<file path="config.mk">
export PLATFORM = asap7
export DESIGN_NAME = timer_ctrl_flat
export DESIGN_NICKNAME = d
export VERILOG_FILES = /design/src/rtl/timer_ctrl_if.sv /design/src/rtl/timer_ctrl.sv /design/src/flat_wrapper.sv
export SDC_FILE = /design/constraint.sdc
export NUM_CORES = 1
export LEC_CHECK = 0
export ABC_AREA = 1
export BUFFER_PORTS_ARGS = -buffer_cell BUFx3_ASAP7_75t_R
export CORE_MARGIN = 0.5
export CORE_UTILIZATION = 54
export CORNER = WC
export DETAILED_ROUTE_END_ITERATION = 7
export GPL_TIMING_DRIVEN = 0
export MAX_ROUTING_LAYER = M5
export PLACE_DENSITY = 0.79
export SLEW_MARGIN = 30
export SYNTH_ARGS = -nofsm -noshare
export SYNTH_HDL_FRONTEND = slang
export SYNTH_SLANG_ARGS = --single-unit
</file>
<file path="constraint.sdc">
# times in ps, capacitances in fF
create_clock -name clk -period 480 [get_ports clk]
set_clock_uncertainty 20 [all_clocks]
set_input_delay 96 -clock clk [delete_from_list [all_inputs] [get_ports clk]]
set_output_delay 96 -clock clk [all_outputs]
set_load 5 [all_outputs]
</file>
<file path="src/rtl/timer_ctrl_if.sv">
// Peripheral-bus slave interface for timer_ctrl.
//   master modport: drives sel/we/addr/wdata, receives rdata/rvalid (CPU side)
//   slave  modport: receives sel/we/addr/wdata, drives rdata/rvalid (timer side)
//   sel    slave select          we     1=write, 0=read
//   addr   register index (3b)   wdata  write data (CPU_WIDTH)
//   rdata  registered read data  rvalid 1 cycle after a read access
interface timer_ctrl_if #(
  parameter int CPU_WIDTH = 16
);
  logic                 sel;
  logic                 we;
  logic [2:0]           addr;
  logic [CPU_WIDTH-1:0] wdata;
  logic [CPU_WIDTH-1:0] rdata;
  logic                 rvalid;

  modport master (output sel, we, addr, wdata, input  rdata, rvalid);
  modport slave  (input  sel, we, addr, wdata, output rdata, rvalid);
endinterface

</file>
<file path="src/rtl/timer_ctrl.sv">
// Bus-mapped interval timer controller: programmable period, periodic or
// one-shot counting, sticky expiry flag turned into a level interrupt.
// Ports:
//   clk  system clock (posedge)       rst  synchronous reset, active-high
//   bus  timer_ctrl_if.slave (sel, we, addr, wdata, rdata, rvalid)
//   irq  registered level interrupt = PEND & IE
// Registers: 0 CTRL {IE,ONESHOT,EN}, 1 PERIOD, 2 COUNT (ro),
//   3 STATUS {RUNNING(ro), PEND(w1c)}, 4 PRESC (prescaler build only).
// Build option: define TIMER_CTRL_PRESCALER_EN to add the 8-bit prescaler
//   (tick once every PRESC+1 clocks in RUN); otherwise tick every clock.
module timer_ctrl #(
  parameter int CPU_WIDTH = 16
) (
  input  logic         clk,
  input  logic         rst,
  timer_ctrl_if.slave  bus,
  output logic         irq
);

  typedef enum logic [1:0] {IDLE, RUN, DONE} state_t;

  localparam logic [CPU_WIDTH-1:0] ONE = {{(CPU_WIDTH-1){1'b0}}, 1'b1};

  state_t               state;
  logic                 en, oneshot, ie, pend;
  logic [CPU_WIDTH-1:0] period, count;
  logic [CPU_WIDTH-1:0] rmux;
  logic                 rd, wr_ctrl, wr_period, wr_status, stop, tick, expire;

  assign rd        = bus.sel & ~bus.we;
  assign wr_ctrl   = bus.sel & bus.we & (bus.addr == 3'd0);
  assign wr_period = bus.sel & bus.we & (bus.addr == 3'd1);
  assign wr_status = bus.sel & bus.we & (bus.addr == 3'd3);
  // A CTRL write clearing EN takes priority over the tick of the same cycle.
  assign stop      = wr_ctrl & ~bus.wdata[0];
  // Compare against the registered PERIOD: a PERIOD written below COUNT
  // expires on the following tick instead of wrapping.
  assign expire    = tick & ~stop & (count >= period);

`ifdef TIMER_CTRL_PRESCALER_EN
  logic       wr_presc;
  logic [7:0] presc, pcnt;

  assign wr_presc = bus.sel & bus.we & (bus.addr == 3'd4);
  assign tick     = (state == RUN) && (pcnt == presc);

  // Entry to RUN only happens through a CTRL write, so clearing on CTRL
  // writes also covers the clear-on-entry case.
  always_ff @(posedge clk) begin
    if (rst) begin
      presc <= '0;
      pcnt  <= '0;
    end else begin
      if (wr_presc) presc <= bus.wdata[7:0];
      if (wr_ctrl || wr_period || wr_presc) pcnt <= '0;
      else if (state == RUN)                pcnt <= tick ? 8'd0 : pcnt + 8'd1;
    end
  end
`else
  assign tick = (state == RUN);
`endif

  always_comb begin
    rmux = '0;
    case (bus.addr)
      3'd0: rmux[2:0] = {ie, oneshot, en};
      3'd1: rmux      = period;
      3'd2: rmux      = count;
      3'd3: rmux[1:0] = {state == RUN, pend};
`ifdef TIMER_CTRL_PRESCALER_EN
      3'd4: rmux[7:0] = presc;
`endif
      default: rmux = '0;
    endcase
  end

  always_ff @(posedge clk) begin
    if (rst) begin
      state      <= IDLE;
      en         <= 1'b0;
      oneshot    <= 1'b0;
      ie         <= 1'b0;
      pend       <= 1'b0;
      period     <= '0;
      count      <= '0;
      irq        <= 1'b0;
      bus.rdata  <= '0;
      bus.rvalid <= 1'b0;
    end else begin
      bus.rvalid <= rd;
      if (rd) bus.rdata <= rmux;
      irq <= pend & ie;

      if (wr_ctrl) begin
        en      <= bus.wdata[0];
        oneshot <= bus.wdata[1];
        ie      <= bus.wdata[2];
      end
      if (wr_period) period <= bus.wdata;

      // Set wins over a same-cycle write-1-to-clear.
      if (expire)                       pend <= 1'b1;
      else if (wr_status && bus.wdata[0]) pend <= 1'b0;

      case (state)
        IDLE, DONE: begin
          if (wr_ctrl && bus.wdata[0]) begin
            count <= '0;
            state <= RUN;
          end
        end
        RUN: begin
          if (stop) begin
            state <= IDLE;
          end else if (tick) begin
            if (count >= period) begin
              count <= '0;
              if (oneshot) begin
                state <= DONE;
                en    <= 1'b0;  // overrides a same-cycle CTRL write of EN
              end
            end else begin
              count <= count + ONE;
            end
          end
        end
        default: state <= IDLE;
      endcase
    end
  end

endmodule

</file>
<file path="src/flat_wrapper.sv">
// flat-port wrapper written by rule: the top's interface ports become plain ports
module timer_ctrl_flat 
#(
  parameter int CPU_WIDTH = 16
)
  (clk, rst, irq, bus_sel, bus_we, bus_addr, bus_wdata, bus_rdata, bus_rvalid);
  timer_ctrl_if #(.CPU_WIDTH(CPU_WIDTH)) bus_i ();
  input  logic clk;
  input  logic rst;
  output logic irq;
  input wire logic [$bits(bus_i.sel)-1:0] bus_sel;
  input wire logic [$bits(bus_i.we)-1:0] bus_we;
  input wire logic [$bits(bus_i.addr)-1:0] bus_addr;
  input wire logic [$bits(bus_i.wdata)-1:0] bus_wdata;
  output wire logic [$bits(bus_i.rdata)-1:0] bus_rdata;
  output wire logic [$bits(bus_i.rvalid)-1:0] bus_rvalid;
  assign bus_i.sel = bus_sel;
  assign bus_i.we = bus_we;
  assign bus_i.addr = bus_addr;
  assign bus_i.wdata = bus_wdata;
  assign bus_rdata = bus_i.rdata;
  assign bus_rvalid = bus_i.rvalid;
  timer_ctrl #(.CPU_WIDTH(CPU_WIDTH)) u_core (.clk(clk), .rst(rst), .bus(bus_i), .irq(irq));
endmodule
</file>
-- Yosys cells after proc, flatten, opt, wreduce, memory -nomap -nowiden
Cells that the tools add are included.
Widths: inputs -> output; s select.
- add/subtract/negate cells: 1
- multipliers: 0
- div/mod/pow operators: 0
- magnitude comparators: 1
- equal/unequal tests: 9
- shift operators: 0
- muxes and demuxes: 19
- bitwise operators: 12
- reductions and logical operators: 9
- operator list (cell ; count):
    $mux 16 ; 3
    $pmux 16 s2 ; 1
    $pmux 13 s2 ; 1
    $add 16x1->16 const B ; 1
    $ge 16x16->1 ; 1
    $and 1x1->1 ; 9
    $mux 2 ; 4
    $pmux 2 s4 ; 1
    $mux 1 ; 7
    $eq 3x2->1 const B ; 2
    $reduce_and 3->1 ; 2
    $pmux 2 s2 ; 1
    $reduce_bool 2->1 ; 2
    $eq 3x1->1 const B ; 1
    $logic_not 3->1 ; 1
    $ne 3x1->1 const B ; 1
    $ne 3x2->1 const B ; 1
    $not 1->1 ; 3
    $pmux 1 s3 ; 1
    $eq 2x1->1 const B ; 1
    $eq 2x2->1 const B ; 1
    $logic_and 1x1->1 ; 2
    $logic_not 2->1 ; 1
    $ne 2x1->1 const B ; 1
    other kinds (2) ; 2
- flip-flop bits (word level): 56
- latch bits: 0
- bits in writable memories: 0
- ROM bits: 0
- bits of input ports: 23
- memories kept: 0

-- Logic depth before layout (Yosys ltp)
Gate-level depths: netlist of run 1.
- depth in word-level cells: 7
- mapped depth: 11
- mapped depth without buffers: 10

-- Worst setup path before layout of run 1
OpenSTA, ideal clock, no wires.
- kind: reg-to-reg
- start point: reg u_core.count[11]
- end point: reg u_core.count[14]
- arrival time: 414.8 ps
- path slack: 15.1 ps
- stages on the path, launching flop included: 10
- path buffers: 1
- path through: DFFHQNx1 -> XNOR2x2 -> NAND2x1 -> OAI21x1 -> AOI21x1 -> OAI21x1 -> OAI21x1 -> NAND2x2 -> BUFx12f -> AOI21x1
- cells in the longest elaborated chain, start to end: 4
- ends and longest elaborated chain (element ; RTL line ; text):
    start: declaration ; timer_ctrl.sv:26 ; logic [CPU_WIDTH-1:0] period, count;
    start signal: assignment ; timer_ctrl.sv:123 ; count <= count + ONE;
    $add 16x1->16 / $ge 16x16->1 (equally long branches) ; timer_ctrl.sv:123, timer_ctrl.sv:116 ;
    $mux 16 * ; timer_ctrl.sv:116 ; if (count >= period) begin
    $mux 16 * ; timer_ctrl.sv:113 ; if (stop) begin
    $pmux 16 s2 * ; timer_ctrl.sv:105 ; case (state)
Mark *: on every way between the ends. The rest lies on a longest branch, timed or not. The select of a mux whose other input is x is not followed.
A chain may end at the register's enable or synchronous reset.

-- Final worst setup path of run 1
- start point: reg u_core.count[10]
- end point: reg u_core.count[0]
- cells in the longest elaborated chain, start to end: 4
- ends and longest elaborated chain (element ; RTL line):
    $ge 16x16->1 ; timer_ctrl.sv:116
    $mux 16 ; timer_ctrl.sv:116
    $mux 16 ; timer_ctrl.sv:113
    $pmux 16 s2 ; timer_ctrl.sv:105
Every way passes these cells. The select of a mux whose other input is x is not followed.

==> results of run 1 <==
[worst max-delay path, stage by stage (launching register included)]
cell and delay (ps):
DFFHQNx1 122, XNOR2x2 68, NAND2x1 30, OAI21x1 24
AOI21x1 30, OAI21x1 30, OAI21x1 36, NAND2x2 26
BUFx12f 39, NOR2x1 17
[registers in the layout, summed over array words and instances (netlist names)]
signal,count
u_core.period,16
u_core.pend,1
u_core.oneshot,1
u_core.count,16
u_core.state,2
u_core.irq,1
u_core.bus.rdata,16
u_core.bus.rvalid,1
u_core.en,1
u_core.ie,1
[metal layers]
| metal | routed length [µm] | GRT usage [%] | up-vias | part of all wire, % |
|---|---|---|---|---|
| M2 | 378 | 25.7 | 1925 | 39 |
| M5 | 16 | 2.51 | 0 | 1.7 |
| M6 | 0 | - | 0 | 0 |
| M3 | 483 | 22.8 | 202 | 50 |
| M1 | - | - | 1475 | - |
| M7 | 0 | - | - | 0 |
| M4 | 82 | 1.99 | 28 | 8.5 |
[cells in the mapped netlist, types with 9 or more instances]
library cell	instances
AND3x1	9
AO21x1	23
AO32x1	17
AOI21x1	11
BUFx2	46
DFFHQNx1	56
INVx1	85
NAND2x1	38
NOR2x1	38
OA211x2	30
OA21x2	9
OAI21x1	16
XOR2x2	12
[final cells by class]
| cell class | instances | area [µm²] |
|---|---|---|
| Buffer | 49 | 3.79 |
| Clock buffer | 8 | 0.889 |
| Fill cell | 504 | 32.6 |
| Inverter | 85 | 3.72 |
| Multi-Input combinational cell | 241 | 26.5 |
| Sequential cell | 56 | 16.3 |
| Tap cell | 70 | 2.04 |
| Timing Repair Buffer | 52 | 4.46 |
[path summary, 6_finish.rpt]
kind	slack (ps)	cells after the start	from	to
worst max-delay path	14	9	u_core.count[10]	u_core.count[0]
worst min-delay path	13	3	rst	u_core.en
worst max register to register	14	9	u_core.count[10]	u_core.count[0]
worst min register to register	57	1	u_core.state[1]	u_core.state[1]
[logic make-up (layout without fill, tap and decap cells)]
kind of cell              after synthesis  count (layout)  synth area share (%)
AOI/OAI and AO/OA                     110             110                  24.2
and+or+nand+nor                       111             111                  22.0
xor gates and xnor gates               20              20                  6.38
DFF                                    56              56                  32.5
buffers and inverters                 134             194                  14.9
[repair_timing]
item	4_1_cts	5_1_grt
hold buffers	1	0
setup buffers	7	4
endpoints found under the hold margin	2	0
endpoints found under the setup margin	10	12
pin swaps	2	1
[where the power goes]
part / switching [mW] / total (mW) / internal [mW]
Sequential: 0.00105 / 0.113 / 0.112
Clock: 0.0342 / 0.0594 / 0.0252
Combinational: 0.0199 / 0.0374 / 0.0169
Total: 0.0552 / 0.210 / 0.154
==> summary.md, run 1 <==
| Metric | Value |
|---|---|
| Syn nets | `between 400 and 500` |
| Worst Path Max Fanout | `10` |
| Mapped Cells | `around 430` |
| Setup slack at placement | `-50.4 ps` |
| Period utilisation layout | `a little over nine tenths` |
| Largest net degree at the start of global routing | `17` |
| Vias | `between 3000 and 4000` |
| Clk sink count | `56` |
| Pwr Total | `0.210 mW` |
| Clk slew on worst S/H paths | `approximately 80 ps` |
| GRT overflow | `0` |
| Seq/Total Area, Yosys | `32.5%` |
| Commonest non-fill, non-tap cell in the layout | `INVx1` |
| Worst skew pair latency | `between 90 and 100 ps` |
| Slew at the pin closest to its max-slew limit | `between 100 and 150 ps` |
| GRT Overall Usage | `between 10 and 15%` |
| Vias in the first global route | `around 3400` |
| Most frequent cells in the layout | `INVx1 (85), BUFx2 (61), DFFHQNx1 (56), BUFx3 (43)` |
| Yosys reg bits | `between 50 and 60` |
| Initial DRT Pass Iterations | `4` |
| Site Rows | `35` |
| Post-route ant nets | `0` |
| Max Fclk | `roughly 2.1 GHz` |
| Post-synth top flop | `DFFHQNx1` |
| Setup-violating endpoint count in the final report | `0` |
| Post-synth top area cell | `DFFHQNx1` |
| Hpwl dp | `between 700 and 800 µm` |
| Final-report hold violation count | `0` |
| Port bufs | `40` |
| Share of cells above drive strength 1 | `between 30 and 40%` |
| Area growth syn-to-layout | `14.7%` |
| Drc violations | `0` |
| Core ar. | `90.3 µm²` |
| Layout net count | `just over 500` |
| Drt total wl | `961 µm` |
| Post-synth top area share | `between 30% and 40%` |
| # IOs | `41` |
| CTS tree | `built` |
| Post-synth cell types | `26` |
| Critical Path End Type | `register` |
| Area after DPL | `roughly 56 µm²` |
| Tmin final | `466 ps` |
| Final WS setup | `between 10 and 15 ps` |
| Non-filler cells, final | `~560` |
| Initial Utilization | `55.7%` |
| Die width | `~11 µm` |
| CTS Buf Count | `5` |
| Placed cell count | `between 500 and 600` |
| Setup TNS Final | `0 ps` |
| Vias per inst | `between 6 and 7` |
| Outcome | `finished clean` |
| Clock H-tree levels | `2` |
| CP Class | `register to register` |
| Placer Congestion | `approximately 0.60` |
| CP required | `around 530 ps` |
| Root Buffer | `BUFx2` |
| Static leakage | `around 790 nW` |
| Worst VDD drop | `about 0.0014 V` |
| Average wire per standard cell | `around 1.7 µm` |
| First-pass GRT wire length | `1570 µm` |
| Hold Slack | `between 10 and 15 ps` |
| Top cells by area, synth | `DFFHQNx1 (32%), INVx1 (7.4%), OA211x2 (7.0%), BUFx2 (6.7%), NAND2x1 (6.6%)` |
| Starting DRT DRC Count | `59` |
| Slew Limit Fails | `0` |
| FFs w/ async S/R, synth | `0%` |
| CP arrival | `between 500 and 600 ps` |
| CTS max path bufs | `2` |
| CTS resizes | `0` |
| Synthesized cell area | `between 50 and 60 µm²` |
| Post-Route Utilization | `63.9%` |
| Relative slew slack | `around 64%` |
| Antenna diodes | `0` |
| Crit start category | `register` |
| Die Y-Extent | `10.7 µm` |
| Hold WC Path Type | `input pin to register` |
| DIE AREA | `113 µm²` |
| Pwr Density | `3630 nW/µm²` |
| Mapped Avg Cell Area | `0.117 µm²` |
| Syn. warnings | `1` |
| Design area | `between 50 and 60 µm²` |
| Maxcap violations | `0` |
Power figures use the tool's default switching activity.
==> run 2, diff against run 1 <==
--- a/config.mk
+++ b/config.mk
@@ -5,15 +5,14 @@
 export SDC_FILE = /design/constraint.sdc
 export NUM_CORES = 1
 export LEC_CHECK = 0
-export ABC_AREA = 1
 export BUFFER_PORTS_ARGS = -buffer_cell BUFx3_ASAP7_75t_R
 export CORE_MARGIN = 0.5
-export CORE_UTILIZATION = 54
+export CORE_UTILIZATION = 53
 export CORNER = WC
 export DETAILED_ROUTE_END_ITERATION = 7
 export GPL_TIMING_DRIVEN = 0
 export MAX_ROUTING_LAYER = M5
-export PLACE_DENSITY = 0.79
+export PLACE_DENSITY_LB_ADDON = 0.08
 export SLEW_MARGIN = 30
 export SYNTH_ARGS = -nofsm -noshare
 export SYNTH_HDL_FRONTEND = slang
==> run 2 against run 1 <==
Compared with the run above:
- combinational power decreased by 13%
- sequential share of layout area increased by 3.4 points
- first-iteration DRC count increased by 68%
- the flow now finishes with violations (setup timing)
- critical endpoint is now u_core.count[4]
- maximum frequency decreased by 8.9%
- critical path depth decreased by 1
- wire length decreased by 15%
- count of clock-buffer cells in the layout decreased by 1
- critical path type unchanged
- global-route usage decreased by 0.83 points
==> summary.md, run 2 <==
| Metric | Value |
|---|---|
| Outcome | `complete, but fails checks` |
| Failing checks | `setup timing` |
| Crit start category | `register` |
| Layout net count | `approximately 430` |
| # IOs | `between 40 and 50` |
| Most frequent cells in the layout | `DFFHQNx1 (56), BUFx2 (53), INVx1 (50), BUFx3 (46), OA21x2 (33)` |
| Syn nets | `370` |
| Core ar. | `~80 µm²` |
| Slew at the pin closest to its max-slew limit | `slightly below 100 ps` |
| Post-synth top flop | `DFFHQNx1` |
| Die width | `between 10 and 15 µm` |
| Slowest CP cell | `DFFHQNx1` |
| Biggest cell delay along the critical path | `101 ps` |
| Hpwl dp | `593 µm` |
| CTS max path bufs | `2` |
| Post-route ant nets | `0` |
| Share of cells above drive strength 1 | `about half` |
| First-pass GRT wire length | `~1300 µm` |
| Area after DPL | `about 49 µm²` |
| Yosys reg bits | `56` |
| Slew Limit Fails | `0` |
| RSZ-0062 raised after global routing | `true` |
| Clock H-tree levels | `2` |
| Hold WC Path Type | `input pin to register` |
| Worst Path Max Fanout | `4` |
| Setup TNS Final | `-439 ps` |
| Pwr Total | `0.193 mW` |
| Commonest non-fill, non-tap cell in the layout | `DFFHQNx1` |
| GRT Overall Usage | `approximately 13%` |
| Net Sw Frac | `25.8%` |
| Post-synth top area share | `about 37%` |
| Worst VDD drop | `approximately 0.0011 V` |
| Largest net degree at the start of global routing | `16` |
| Largest regs | `u_core.bus.rdata: 16 flops, u_core.count: 16 flops, u_core.period: 16 flops` |
| DIE AREA | `around 100 µm²` |
| Initial Utilization | `a little over half` |
| Worst skew pair latency | `between 80 and 90 ps` |
| Max Fclk | `a little under 2 GHz` |
| Internal Power | `between 0.1 and 0.15 mW` |
| Synthesized cell area | `44.0 µm²` |
| Relative slew slack | `between 60 and 70%` |
| Die Y-Extent | `between 10 and 15 µm` |
| Period utilisation layout | `107%` |
| Commonest cells in the netlist | `DFFHQNx1 (56), INVx1 (50), BUFx2 (36), OA21x2 (33), OA211x2 (29)` |
| Initial DRT Pass Iterations | `4` |
| Root Buffer | `BUFx2` |
| Placer Congestion | `0.570` |
| Static leakage | `approximately 740 nW` |
| Area growth syn-to-layout | `16.9%` |
| Vias | `3200` |
| Final WS setup | `-31.5 ps` |
| Clk slew on worst S/H paths | `about 74 ps` |
| CP Class | `register to register` |
| Psw | `between 0.04 and 0.05 mW` |
| Mapped Avg Cell Area | `about 0.13 µm²` |
| Drc violations | `0` |
| Pwr Density | `3750 nW/µm²` |
| CP required | `528 ps` |
| Setup-violating endpoint count in the final report | `16` |
| Final-report hold violation count | `0` |
| Vias in the first global route | `between 2000 and 3000` |
| Critical Path End Type | `register` |
| Site Rows | `33` |
| CTS tree | `built` |
| Maxcap violations | `0` |
| Starting DRT DRC Count | `~100` |
| Combinational share of power | `between 10% and 20%` |
| Vias per inst | `6.71` |
| CTS Buf Count | `5` |
| Leading cell type by number of instances after synthesis | `DFFHQNx1` |
| CP arrival | `~560 ps` |
| Design area | `roughly 50 µm²` |
| Post-synth cell types | `32` |
| Post-synth top area cell | `DFFHQNx1` |
| Worst path cell trace | `XNOR2x2, OA211x2, OA211x2, OR2x2, OA21x2, OAI22x1, BUFx3, OA211x2` |
| Top cells by area, synth | `DFFHQNx1 (37%), OA211x2 (7.7%), OA21x2 (7.6%), BUFx2 (6.0%), NAND2x1 (5.6%)` |
| Clk sink count | `56` |
| Antenna diodes | `0` |
| Drt total wl | `slightly above 800 µm` |
| GRT overflow | `0` |
| Port bufs | `39` |
| Tmin final | `512 ps` |
| Clk pwr share | `24.2%` |
| FFs w/ async S/R, synth | `0%` |
| Crit-path most repeated cell | `OA211x2` |
| Syn. warnings | `1` |
| Seq/Total Area, Yosys | `a little under two fifths` |
| Average wire per standard cell | `roughly 1.7 µm` |
| Reg power frac | `around 59%` |
| Mapped Cells | `between 300 and 400` |
[run 2: cell types whose count changed in the layout (fill, tap and decap cells not counted), moves of 12 or more]
cell     before  now
INVx1        85   50
AO21x1       23    8
NOR2x1       38    2
OAI21x1      16    4
AO32x1       17    1
OR3x1         1   15
OA21x2        9   33
OAI22x1       0   14
XOR2x2       12    0
[run 2: kinds of logic (layout without fill, tap and decap cells)]
group / after synthesis / in the layout / share of synthesized area (%)
adders and majority gates: 1 / 1 / 0.298
buffers and inverters: 89 / 153 / 11.7
and+or+nand+nor: 81 / 81 / 16.8
DFF: 56 / 56 / 37.1
AOI/OAI and AO/OA: 104 / 104 / 28.3
xor gates and xnor gates: 16 / 16 / 5.86
[run 2: what timing repair did]
action | CTS | global route
hold buffers | 0 | 1
pin swaps | 11 | 8
setup buffers | 15 | 3
gates cloned | 1 | 0
endpoints found under the hold margin | 0 | 1
resized for setup | 6 | 0
setup endpoints to repair | 17 | 18
[run 2: power by group through the flow]
stage          Sequential, mW  Clock, mW  Combinational, mW
2_1_floorplan           0.118          0             0.0222
3_3_place_gp            0.118          0             0.0307
3_5_place_dp            0.118          0             0.0309
4_1_cts                 0.114     0.0472             0.0323
5_1_grt                 0.114     0.0499             0.0340
6_report                0.114     0.0468             0.0325
[run 2: final cells by class]
cell class / instances / area, µm²
fillers: 459 / 29.3
multi-input cells: 202 / 22.6
flip-flops and latches: 56 / 16.3
well taps: 66 / 1.92
repair buffers: 59 / 4.94
plain buffers: 37 / 2.87
clock buffers: 7 / 0.598
inverters: 50 / 2.19
[run 2: worst max-delay path: cells and delay by family (launching register included)]
family                 cells  cell delay, ps
flip-flops                 1             101
AND/OR/NAND/NOR            1              37
AO/OA/AOI/OAI              5             230
XOR/XNOR                   1              60
buffers and inverters      1              43
[run 2: final timing paths]
kind | depth (start not counted) | start | end | slack [ps]
setup / recovery | 8 | u_core.count[14] | u_core.count[4] | -32
hold / removal | 2 | rst | u_core.bus.rdata[0] | 10
setup reg to reg | 8 | u_core.count[14] | u_core.count[4] | -32
hold reg to reg | 1 | u_core.bus.rdata[1] | u_core.bus.rdata[1] | 65
[run 2: layer usage]
metal / global-route usage [%] / wire length [µm]
M7: - / 0
M6: - / 0
M5: 2.07 / 19
M4: 1.91 / 49
M3: 20.1 / 388
M2: 26.0 / 359
[run 2: stage by stage]
step                setup slack, ps  hold WS, ps  std cells  utilization (%)
floorplan                     -45.9         62.5        347                -
CTS                           -32.1         1.04        473             63.3
finish                        -31.5         9.90        477             63.7
global placement               -101         65.6        452             61.1
detailed placement             -104         66.2        452             61.1
global route                  -41.0         6.63        477             63.7
==> run 3, diff against run 2 <==
--- a/config.mk
+++ b/config.mk
@@ -6,6 +6,7 @@
 export NUM_CORES = 1
 export LEC_CHECK = 0
 export BUFFER_PORTS_ARGS = -buffer_cell BUFx3_ASAP7_75t_R
+export CORE_ASPECT_RATIO = 1.4
 export CORE_MARGIN = 0.5
 export CORE_UTILIZATION = 53
 export CORNER = WC
==> run 3 against run 2 <==
Compared with the run above:
- the flow still finishes with violations (setup timing)
- via count decreased by 1.2%
- clock power is 0.9% lower
- wire length is 1.8% higher
- worst hold slack better by 2.7 ps
- sequential share of layout area decreased by 0.16 points
- worst setup slack lost 15 ps
- sequential power about the same
- global-route usage up 0.25 points
- first-iteration DRC count is 66% lower
==> summary.md, run 3 (synthesis results as in run 2) <==
| Metric | Value |
|---|---|
| Port bufs | `39` |
| Setup TNS Final | `-685 ps` |
| Commonest non-fill, non-tap cell in the layout | `DFFHQNx1` |
| RSZ-0062 raised after global routing | `true` |
| Drt total wl | `between 800 and 900 µm` |
| Initial DRT Pass Iterations | `3` |
| Final WS setup | `-47.0 ps` |
| Setup slack at placement | `-101 ps` |
| Tmin final | `approximately 530 ps` |
| Worst skew pair latency | `91 ps` |
| Post-route ant nets | `0` |
| Vias | `3163` |
| Placer Congestion | `roughly 0.54` |
| Vias per inst | `between 6 and 7` |
| Setup-violating endpoint count in the final report | `19` |
| Average wire per standard cell | `1.71 µm` |
| Pwr Total | `slightly below 0.2 mW` |
| Static leakage | `roughly 740 nW` |
| Drc violations | `0` |
| Layout net count | `432` |
| DIE AREA | `103 µm²` |
| Pwr Density | `3730 nW/µm²` |
| Die Y-Extent | `between 10 and 15 µm` |
| Area after DPL | `about 50 µm²` |
| Fillers | `440` |
| Final-report hold violation count | `0` |
| CP Class | `register to register` |
| Crit start category | `register` |
| Largest regs | `u_core.bus.rdata: 16 flops, u_core.count: 16 flops, u_core.period: 16 flops` |
| CTS tree | `built` |
| Vias in the first global route | `2957` |
| Clk sink count | `56` |
| Relative slew slack | `70.1%` |
| Starting DRT DRC Count | `34` |
| CTS max path bufs | `2` |
| Hold WC Path Type | `input pin to register` |
| Site Rows | `39` |
| Failing checks | `setup timing` |
| Maxcap violations | `0` |
| Slew at the pin closest to its max-slew limit | `~96 ps` |
| Core ar. | `between 80 and 90 µm²` |
| GRT overflow | `0` |
| Most frequent cells in the layout | `DFFHQNx1 (56), BUFx2 (55), INVx1 (50), BUFx3 (42), OA21x2 (33)` |
| Worst Path Max Fanout | `6` |
| Post-Route Utilization | `64.6%` |
| Initial Utilization | `a little over half` |
| Clk slew on worst S/H paths | `72 ps` |
| Slew Limit Fails | `0` |
| CP arrival | `578 ps` |
| Critical Path Source | `u_core.count[14]` |
| Hpwl dp | `roughly 620 µm` |
| Largest net degree at the start of global routing | `16` |
| Period utilisation layout | `110%` |
| Worst hold start | `bus_we` |
| Worst VDD drop | `roughly 0.0018 V` |
| Root Buffer | `BUFx2` |
| # IOs | `41` |
| Design area | `51.8 µm²` |
| CP required | `531 ps` |
| Clock H-tree levels | `2` |
| First-pass GRT wire length | `1370 µm` |
| Critical Path End Type | `register` |
| Antenna diodes | `0` |
| GRT Overall Usage | `between 10% and 20%` |
| Max Fclk | `around 1.9 GHz` |
| CTS Buf Count | `5` |
| R2r startpoint | `u_core.count[14]` |
| Share of cells above drive strength 1 | `around half` |
| Area growth syn-to-layout | `17.5%` |
| Die width | `~8.7 µm` |
| Outcome | `complete, but fails checks` |
run 3: cell count changes in the layout (fill, tap and decap cells not counted):
cell / change
AND2x2: -2
AND2x4: +2
BUFx2: +2
BUFx3: -4
run 3: metrics by stage:
step                hold WS [ps]  cells
floorplan                   62.5    347
global placement            66.5    464
detailed placement          66.6    464
CTS                         7.77    487
global route                4.88    487
finish                      12.6    487
run 3: path summary, 6_finish.rpt:
| check | end | slack (ps) | depth (start not counted) |
|---|---|---|---|
| max reg2reg | u_core.count[2] | -47 | 8 |
| min reg2reg | u_core.bus.rdata[0] | 65 | 1 |
| min | u_core.bus.rvalid | 13 | 3 |
| max | u_core.count[2] | -47 | 8 |
run 3: timing repair:
item	4_1_cts	5_1_grt
pin swaps	6	7
hold buffers	1	0
setup buffers	15	0
hold endpoints to repair	1	0
gates resized for setup	4	1
setup endpoints to repair	17	20
gates cloned	1	0
run 3: critical path: stages (launching register included):
cell,delay [ps]
DFFHQNx1,105
XNOR2x2,60
OA211x2,57
OA211x2,60
OR2x2,38
OA21x2,37
OAI22x1,44
BUFx3,54
AND2x2,33
run 3: final cells by class:
cell class | count | area (µm²) | area share [%]
tap | 78 | 2.27 | 4.39
sequential | 56 | 16.3 | 31.5
buffer | 38 | 2.93 | 5.66
clock buffer | 7 | 0.598 | 1.15
multi-input combinational | 202 | 22.8 | 44.0
inverter | 50 | 2.19 | 4.23
timing repair buffer | 56 | 4.68 | 9.04
run 3: power breakdown:
part / leakage (nW) / internal (mW) / switching, mW
clock network: 8.49 / 0.0143 / 0.0321
registers: 145 / 0.112 / 0.00176
logic: 582 / 0.0164 / 0.0157
run 3: metal layers:
metal	wire length [µm]	global-route usage, %	share of wire, %
M7	0	-	0
M6	0	-	0
M5	26	3.09	3.1
M4	41	2.39	4.9
M3	448	23.0	54
M2	314	22.1	38
